[config.mk]
export PLATFORM = ihp-sg13g2
export DESIGN_NAME = memory_arbiter_flat
export DESIGN_NICKNAME = d
export VERILOG_FILES = /design/src/rtl/memory_arbiter_if.sv /design/src/rtl/memory_arbiter.sv /design/src/flat_wrapper.sv
export SDC_FILE = /design/constraint.sdc
export NUM_CORES = 1
export LEC_CHECK = 0
export BUFFER_PORTS_ARGS = -buffer_cell sg13g2_buf_2
export CORE_MARGIN = 20
export CORE_UTILIZATION = 49
export CTS_BUF_LIST = sg13g2_buf_16
export DETAILED_ROUTE_END_ITERATION = 16
export GPL_TIMING_DRIVEN = 0
export PLACE_DENSITY = 0.76
export SYNTH_ARGS = -nofsm -noshare
export SYNTH_HDL_FRONTEND = slang
export SYNTH_SLANG_ARGS = --single-unit
export TNS_END_PERCENT = 20
[constraint.sdc]
create_clock -name clk -period 1 [get_ports clk]
set_input_delay 0.2 -clock clk [delete_from_list [all_inputs] [get_ports clk]]
set_output_delay 0.2 -clock clk [all_outputs]
set_load 0.005 [all_outputs]
[src/rtl/memory_arbiter_if.sv]
// Bundle of the two client ports and the RAM port of the memory arbiter.
// The slave modport is the arbiter; the master modport is everything around it.
interface memory_arbiter_if #(
    parameter int ADDRESS_WIDTH = 32
);
    // Client handshake: X_request is a one-cycle pulse taken only while X_busy==0;
    // X_busy rises the cycle after acceptance and falls when the byte transaction
    // completes, at which point the X data output holds the read byte.
    // RAM handshake: ram_request strobes one cycle with address/write/wdata held
    // until completion; the access finishes at the first later edge with ram_busy==0.
    logic                     ifetch_request;
    logic [ADDRESS_WIDTH-1:0] ifetch_address;
    logic                     ifetch_busy;
    logic [7:0]               ifetch_data;

    logic                     data_request;
    logic [ADDRESS_WIDTH-1:0] data_address;
    logic                     data_write;
    logic [7:0]               data_wdata;
    logic                     data_busy;
    logic [7:0]               data_rdata;

    logic                     ram_request;
    logic [ADDRESS_WIDTH-1:0] ram_address;
    logic                     ram_write;
    logic [7:0]               ram_wdata;
    logic [7:0]               ram_data;
    logic                     ram_busy;

    modport slave (
        input  ifetch_request, ifetch_address,
        output ifetch_busy, ifetch_data,
        input  data_request, data_address, data_write, data_wdata,
        output data_busy, data_rdata,
        output ram_request, ram_address, ram_write, ram_wdata,
        input  ram_data, ram_busy
    );

    modport master (
        output ifetch_request, ifetch_address,
        input  ifetch_busy, ifetch_data,
        output data_request, data_address, data_write, data_wdata,
        input  data_busy, data_rdata,
        input  ram_request, ram_address, ram_write, ram_wdata,
        output ram_data, ram_busy
    );
endinterface

[src/rtl/memory_arbiter.sv]
// Round-robin arbiter sharing one byte-wide RAM between instruction fetch and
// the load/store path; one queued transaction per client.
module memory_arbiter #(
    parameter int ADDRESS_WIDTH = 32
) (
    input  logic              clk,
    input  logic              reset,
    memory_arbiter_if.slave   bus,
    output logic [1:0]        state_o
);

    typedef enum logic [1:0] {
        ST_IDLE  = 2'd0,
        ST_ISSUE = 2'd1,
        ST_WAIT  = 2'd2
    } state_e;

    localparam logic GRANT_IFETCH = 1'b0;
    localparam logic GRANT_DATA   = 1'b1;

    state_e                   state_q, state_d;

    logic                     if_pend_q, if_pend_d;
    logic [ADDRESS_WIDTH-1:0] if_addr_q, if_addr_d;
    logic [7:0]               if_data_q, if_data_d;

    logic                     dt_pend_q, dt_pend_d;
    logic [ADDRESS_WIDTH-1:0] dt_addr_q, dt_addr_d;
    logic                     dt_write_q, dt_write_d;
    logic [7:0]               dt_wdata_q, dt_wdata_d;
    logic [7:0]               dt_data_q, dt_data_d;

    logic                     last_grant_q, last_grant_d;
    logic                     owner_q, owner_d;
    logic                     grant;

    logic                     ram_request_q, ram_request_d;
    logic [ADDRESS_WIDTH-1:0] ram_address_q, ram_address_d;
    logic                     ram_write_q, ram_write_d;
    logic [7:0]               ram_wdata_q, ram_wdata_d;

    always_comb begin
        state_d       = state_q;
        if_pend_d     = if_pend_q;
        if_addr_d     = if_addr_q;
        if_data_d     = if_data_q;
        dt_pend_d     = dt_pend_q;
        dt_addr_d     = dt_addr_q;
        dt_write_d    = dt_write_q;
        dt_wdata_d    = dt_wdata_q;
        dt_data_d     = dt_data_q;
        last_grant_d  = last_grant_q;
        owner_d       = owner_q;
        grant         = GRANT_IFETCH;
        ram_request_d = 1'b0;
        ram_address_d = ram_address_q;
        ram_write_d   = ram_write_q;
        ram_wdata_d   = ram_wdata_q;

        // Requests seen while a client is already busy are dropped.
        if (bus.ifetch_request && !if_pend_q) begin
            if_pend_d = 1'b1;
            if_addr_d = bus.ifetch_address;
        end
        if (bus.data_request && !dt_pend_q) begin
            dt_pend_d  = 1'b1;
            dt_addr_d  = bus.data_address;
            dt_write_d = bus.data_write;
            dt_wdata_d = bus.data_wdata;
        end

        case (state_q)
            ST_IDLE: begin
                // Only flags already registered take part, so a request landing
                // on this edge waits for the next arbitration round.
                if (if_pend_q || dt_pend_q) begin
                    if (if_pend_q && dt_pend_q) begin
                        grant = ~last_grant_q;
                    end else begin
                        grant = dt_pend_q ? GRANT_DATA : GRANT_IFETCH;
                    end
                    owner_d       = grant;
                    last_grant_d  = grant;
                    ram_request_d = 1'b1;
                    state_d       = ST_ISSUE;
                    if (grant == GRANT_DATA) begin
                        ram_address_d = dt_addr_q;
                        ram_write_d   = dt_write_q;
                        ram_wdata_d   = dt_wdata_q;
                    end else begin
                        ram_address_d = if_addr_q;
                        ram_write_d   = 1'b0;
                        ram_wdata_d   = 8'h00;
                    end
                end
            end
            ST_ISSUE: begin
                state_d = ST_WAIT;
            end
            ST_WAIT: begin
                if (!bus.ram_busy) begin
                    state_d = ST_IDLE;
                    if (owner_q == GRANT_DATA) begin
                        dt_pend_d = 1'b0;
                        if (!ram_write_q) begin
                            dt_data_d = bus.ram_data;
                        end
                    end else begin
                        if_pend_d = 1'b0;
                        if_data_d = bus.ram_data;
                    end
                end
            end
            default: begin
                state_d = ST_IDLE;
            end
        endcase
    end

    always_ff @(posedge clk) begin
        if (!reset) begin
            state_q       <= ST_IDLE;
            if_pend_q     <= 1'b0;
            if_addr_q     <= '0;
            if_data_q     <= 8'h00;
            dt_pend_q     <= 1'b0;
            dt_addr_q     <= '0;
            dt_write_q    <= 1'b0;
            dt_wdata_q    <= 8'h00;
            dt_data_q     <= 8'h00;
            last_grant_q  <= GRANT_IFETCH;
            owner_q       <= GRANT_IFETCH;
            ram_request_q <= 1'b0;
            ram_address_q <= '0;
            ram_write_q   <= 1'b0;
            ram_wdata_q   <= 8'h00;
        end else begin
            state_q       <= state_d;
            if_pend_q     <= if_pend_d;
            if_addr_q     <= if_addr_d;
            if_data_q     <= if_data_d;
            dt_pend_q     <= dt_pend_d;
            dt_addr_q     <= dt_addr_d;
            dt_write_q    <= dt_write_d;
            dt_wdata_q    <= dt_wdata_d;
            dt_data_q     <= dt_data_d;
            last_grant_q  <= last_grant_d;
            owner_q       <= owner_d;
            ram_request_q <= ram_request_d;
            ram_address_q <= ram_address_d;
            ram_write_q   <= ram_write_d;
            ram_wdata_q   <= ram_wdata_d;
        end
    end

    // A client stays busy from acceptance through completion of its access.
    assign bus.ifetch_busy = if_pend_q;
    assign bus.ifetch_data = if_data_q;
    assign bus.data_busy   = dt_pend_q;
    assign bus.data_rdata  = dt_data_q;
    assign bus.ram_request = ram_request_q;
    assign bus.ram_address = ram_address_q;
    assign bus.ram_write   = ram_write_q;
    assign bus.ram_wdata   = ram_wdata_q;
    assign state_o         = state_q;

endmodule

[src/flat_wrapper.sv]
// flat-port wrapper written by rule: the top's interface ports become plain ports
module memory_arbiter_flat 
#(
    parameter int ADDRESS_WIDTH = 32
)
  (clk, reset, state_o, bus_ifetch_request, bus_ifetch_address, bus_ifetch_busy, bus_ifetch_data, bus_data_request, bus_data_address, bus_data_write, bus_data_wdata, bus_data_busy, bus_data_rdata, bus_ram_request, bus_ram_address, bus_ram_write, bus_ram_wdata, bus_ram_data, bus_ram_busy);
  memory_arbiter_if #(.ADDRESS_WIDTH(ADDRESS_WIDTH)) bus_i ();
  input  logic clk;
  input  logic reset;
  output logic [1:0] state_o;
  input wire logic [$bits(bus_i.ifetch_request)-1:0] bus_ifetch_request;
  input wire logic [$bits(bus_i.ifetch_address)-1:0] bus_ifetch_address;
  output wire logic [$bits(bus_i.ifetch_busy)-1:0] bus_ifetch_busy;
  output wire logic [$bits(bus_i.ifetch_data)-1:0] bus_ifetch_data;
  input wire logic [$bits(bus_i.data_request)-1:0] bus_data_request;
  input wire logic [$bits(bus_i.data_address)-1:0] bus_data_address;
  input wire logic [$bits(bus_i.data_write)-1:0] bus_data_write;
  input wire logic [$bits(bus_i.data_wdata)-1:0] bus_data_wdata;
  output wire logic [$bits(bus_i.data_busy)-1:0] bus_data_busy;
  output wire logic [$bits(bus_i.data_rdata)-1:0] bus_data_rdata;
  output wire logic [$bits(bus_i.ram_request)-1:0] bus_ram_request;
  output wire logic [$bits(bus_i.ram_address)-1:0] bus_ram_address;
  output wire logic [$bits(bus_i.ram_write)-1:0] bus_ram_write;
  output wire logic [$bits(bus_i.ram_wdata)-1:0] bus_ram_wdata;
  input wire logic [$bits(bus_i.ram_data)-1:0] bus_ram_data;
  input wire logic [$bits(bus_i.ram_busy)-1:0] bus_ram_busy;
  assign bus_i.ifetch_request = bus_ifetch_request;
  assign bus_i.ifetch_address = bus_ifetch_address;
  assign bus_ifetch_busy = bus_i.ifetch_busy;
  assign bus_ifetch_data = bus_i.ifetch_data;
  assign bus_i.data_request = bus_data_request;
  assign bus_i.data_address = bus_data_address;
  assign bus_i.data_write = bus_data_write;
  assign bus_i.data_wdata = bus_data_wdata;
  assign bus_data_busy = bus_i.data_busy;
  assign bus_data_rdata = bus_i.data_rdata;
  assign bus_ram_request = bus_i.ram_request;
  assign bus_ram_address = bus_i.ram_address;
  assign bus_ram_write = bus_i.ram_write;
  assign bus_ram_wdata = bus_i.ram_wdata;
  assign bus_i.ram_data = bus_ram_data;
  assign bus_i.ram_busy = bus_ram_busy;
  memory_arbiter #(.ADDRESS_WIDTH(ADDRESS_WIDTH)) u_core (.clk(clk), .reset(reset), .bus(bus_i), .state_o(state_o));
endmodule
==> impl_metrics.ini <==
[placed_design]
pre_cts_slack_ns = -0.384
dp.cells = 956
dp_hpwl_mm = 19.4
gp_congestion = 0.546
port_buffers = 146

[detailed_routing]
wl_per_cell_um = 26.3
vias = 5401
via_per_inst = 5.25
drt-pass1-iter-count = 4
drc_errors = 0
drt-total-wl_mm = 27.1
final_antenna_net_count = 0
detail_route.iter0.violations = 221

[global_route]
grt_max_degree = 17
grt_pass1_wl_mm = 40.5
antenna_found_initial = 0
grt-ovfl-total = 0
grt_pass1_vias = 5687
track_usage = 0.0988

[job]
drv_cap = 0

[die]
coreArea_um2 = 21400
die_w_um = 190
design.die.area_um2 = 36000
ios = 148
taps = 0
start_util = 0.513
die_y_um = 190
num_rows = 38

[power]
report.power.total_uw = 19000
power.leakage_uw = 0.449
ir_drop_mv = 19.5
pwr_density_cell_nw_per_um2 = 1130

[sta]
drv_slew = 0
fin_skew_ns = 0.00875
final-hold-violation-count = 0
drv_fanout = 1
slew_headroom = 0.921
fin_setup_tns_ns = -0.175
period_needed_ns = 1.04
worst_pin_slew_ns = 0.199
post-route-period-util = 1.04
setup_ws_ns = -0.0393
rsz0062_at_grt = true
setup_violations = 7
timing.fmax_mhz = 962

[clock_network]
cts-root-buf = buf_16
htree_levels = 5
clockBufferDepth = 3
clkSlewWorstSetupHoldPaths_ns = 0.02
clock-sinks = 136
insertion_delay_ns = 0.28
cts_tree = done
cts_buffers = 49

[critical_path]
endpoint_kind = flop
crit_path_start_kind = flop
crit_required_ns = 1.16
path_class = flop to flop
cp.arrival_ns = 1.20
worstPathMaxFanout = 8

[synthesis]
seq_area_frac_synth = 0.606
ys_types = 23
syn_area_um2 = 11000
synth_cells = 630
yosysWarnings = 1
syn_avg_cell_area_um2 = 17.5
ys_ff_latch = 136

[layout]
syn_to_final_growth_pct = 53.1
final_cells = 1029
fin_util = 0.785
fillCellCount = 849
final_common_cell = buf_2
diodes = 0
finalNetCount = 1109
drive_above_1_share = 0.288
final_cell_mix = buf_2 (174), a21oi_1 (139), tiehi (136)

[run_status]
outcome = complete, but fails checks
failed_checks = max-fanout violations, negative setup slack

[min_path]
hold_class = primary input to flop
[logic make-up (layout without fill, tap and decap cells)]
logic type,Yosys count,count (layout),synth area share
DFF,136,136,0.606
buffers and inverters,62,326,0.0482
and+or+nand+nor,232,232,0.174
other,1,136,0.000660
muxes,8,8,0.0132
AOI/OAI and AO/OA,191,191,0.158
[sequential cells by signal, indices dropped and copies added (netlist names), 2 cells and up]
name	flops
u_core.bus.ram_address	32
u_core.dt_wdata_q	8
u_core.bus.ram_wdata	8
u_core.state_o	2
u_core.if_addr_q	32
u_core.bus.ifetch_data	8
u_core.bus.data_rdata	8
u_core.dt_addr_q	32
[final timing paths]
path                      startpoint                   endpoint  slack (ns)  depth (start not counted)
min reg2reg  u_core.bus.ram_wdata[1]    u_core.bus.ram_wdata[1]        0.28                          2
max                u_core.state_o[1]  u_core.bus.ifetch_data[7]       -0.04                          6
min             bus_data_address[30]       u_core.dt_addr_q[30]        0.09                          3
max reg2reg        u_core.state_o[1]  u_core.bus.ifetch_data[7]       -0.04                          6
[worst max-delay path, stage by stage, from the launching register on]
cell      delay, ns
dfrbpq_2       0.21
buf_2          0.10
nand2b_2       0.06
or3_2          0.21
buf_8          0.10
mux2_1         0.15
and2_1         0.09
[cell usage after synthesis]
library cell	n	share of area
a21oi_1	147	0.12
a21oi_2	1	0.0013
and2_1	9	0.0074
buf_1	31	0.020
buf_2	15	0.012
buf_4	1	0.0013
buf_8	4	0.0086
dfrbpq_1	136	0.61
inv_1	11	0.0054
mux2_1	8	0.013
nand2_1	115	0.076
nand2b_1	83	0.068
nand2b_2	1	0.0013
nand3_1	9	0.0074
nand3b_1	1	0.0012
nand4_1	1	0.00099
nor2_1	5	0.0033
nor2b_1	4	0.0033
nor3_1	2	0.0016
nor4_2	1	0.0020
o21ai_1	43	0.035
or3_2	1	0.0013
tiehi	1	0.00066
[per-layer routing]
layer,routed length (µm),part of all wire,global-route usage
Metal2,14500,0.54,0.248
Metal3,11700,0.43,0.156
Metal4,823,0.030,0.00185
Metal5,0,0,0
[report_power, final]
group | total (µW) | switching (µW) | internal (µW)
Sequential | 7960 | 132 | 7830
Clock | 9510 | 2400 | 7110
Combinational | 1550 | 733 | 818
[area by class of cell]
type,count,area (µm²),area share
Timing Repair Buffer,209,2320,0.138
Tie cell,136,987,0.0586
Buffer,49,651,0.0387
Inverter,11,59.9,0.00356
Clock inverter,8,43.5,0.00259
Clock buffer,49,2220,0.132
Multi-Input combinational cell,431,3880,0.231
Sequential cell,136,6670,0.396
[timing repair]
action,CTS,global route
setup endpoints to repair,126,115
resized for setup,100,51
pin swaps,3,9
hold buffers,0,0
setup buffers,4,13
[through the flow]
stage | hold slack [ns] | area (µm²)
final | 0.0866 | 16800
after global routing | 0.0607 | 16800
after CTS | 0.0680 | 16300
after detailed placement | 0.277 | 13600
after global placement | 0.276 | 13300
after floorplan | 0.269 | 12000
(Power assumes the default switching activity.)
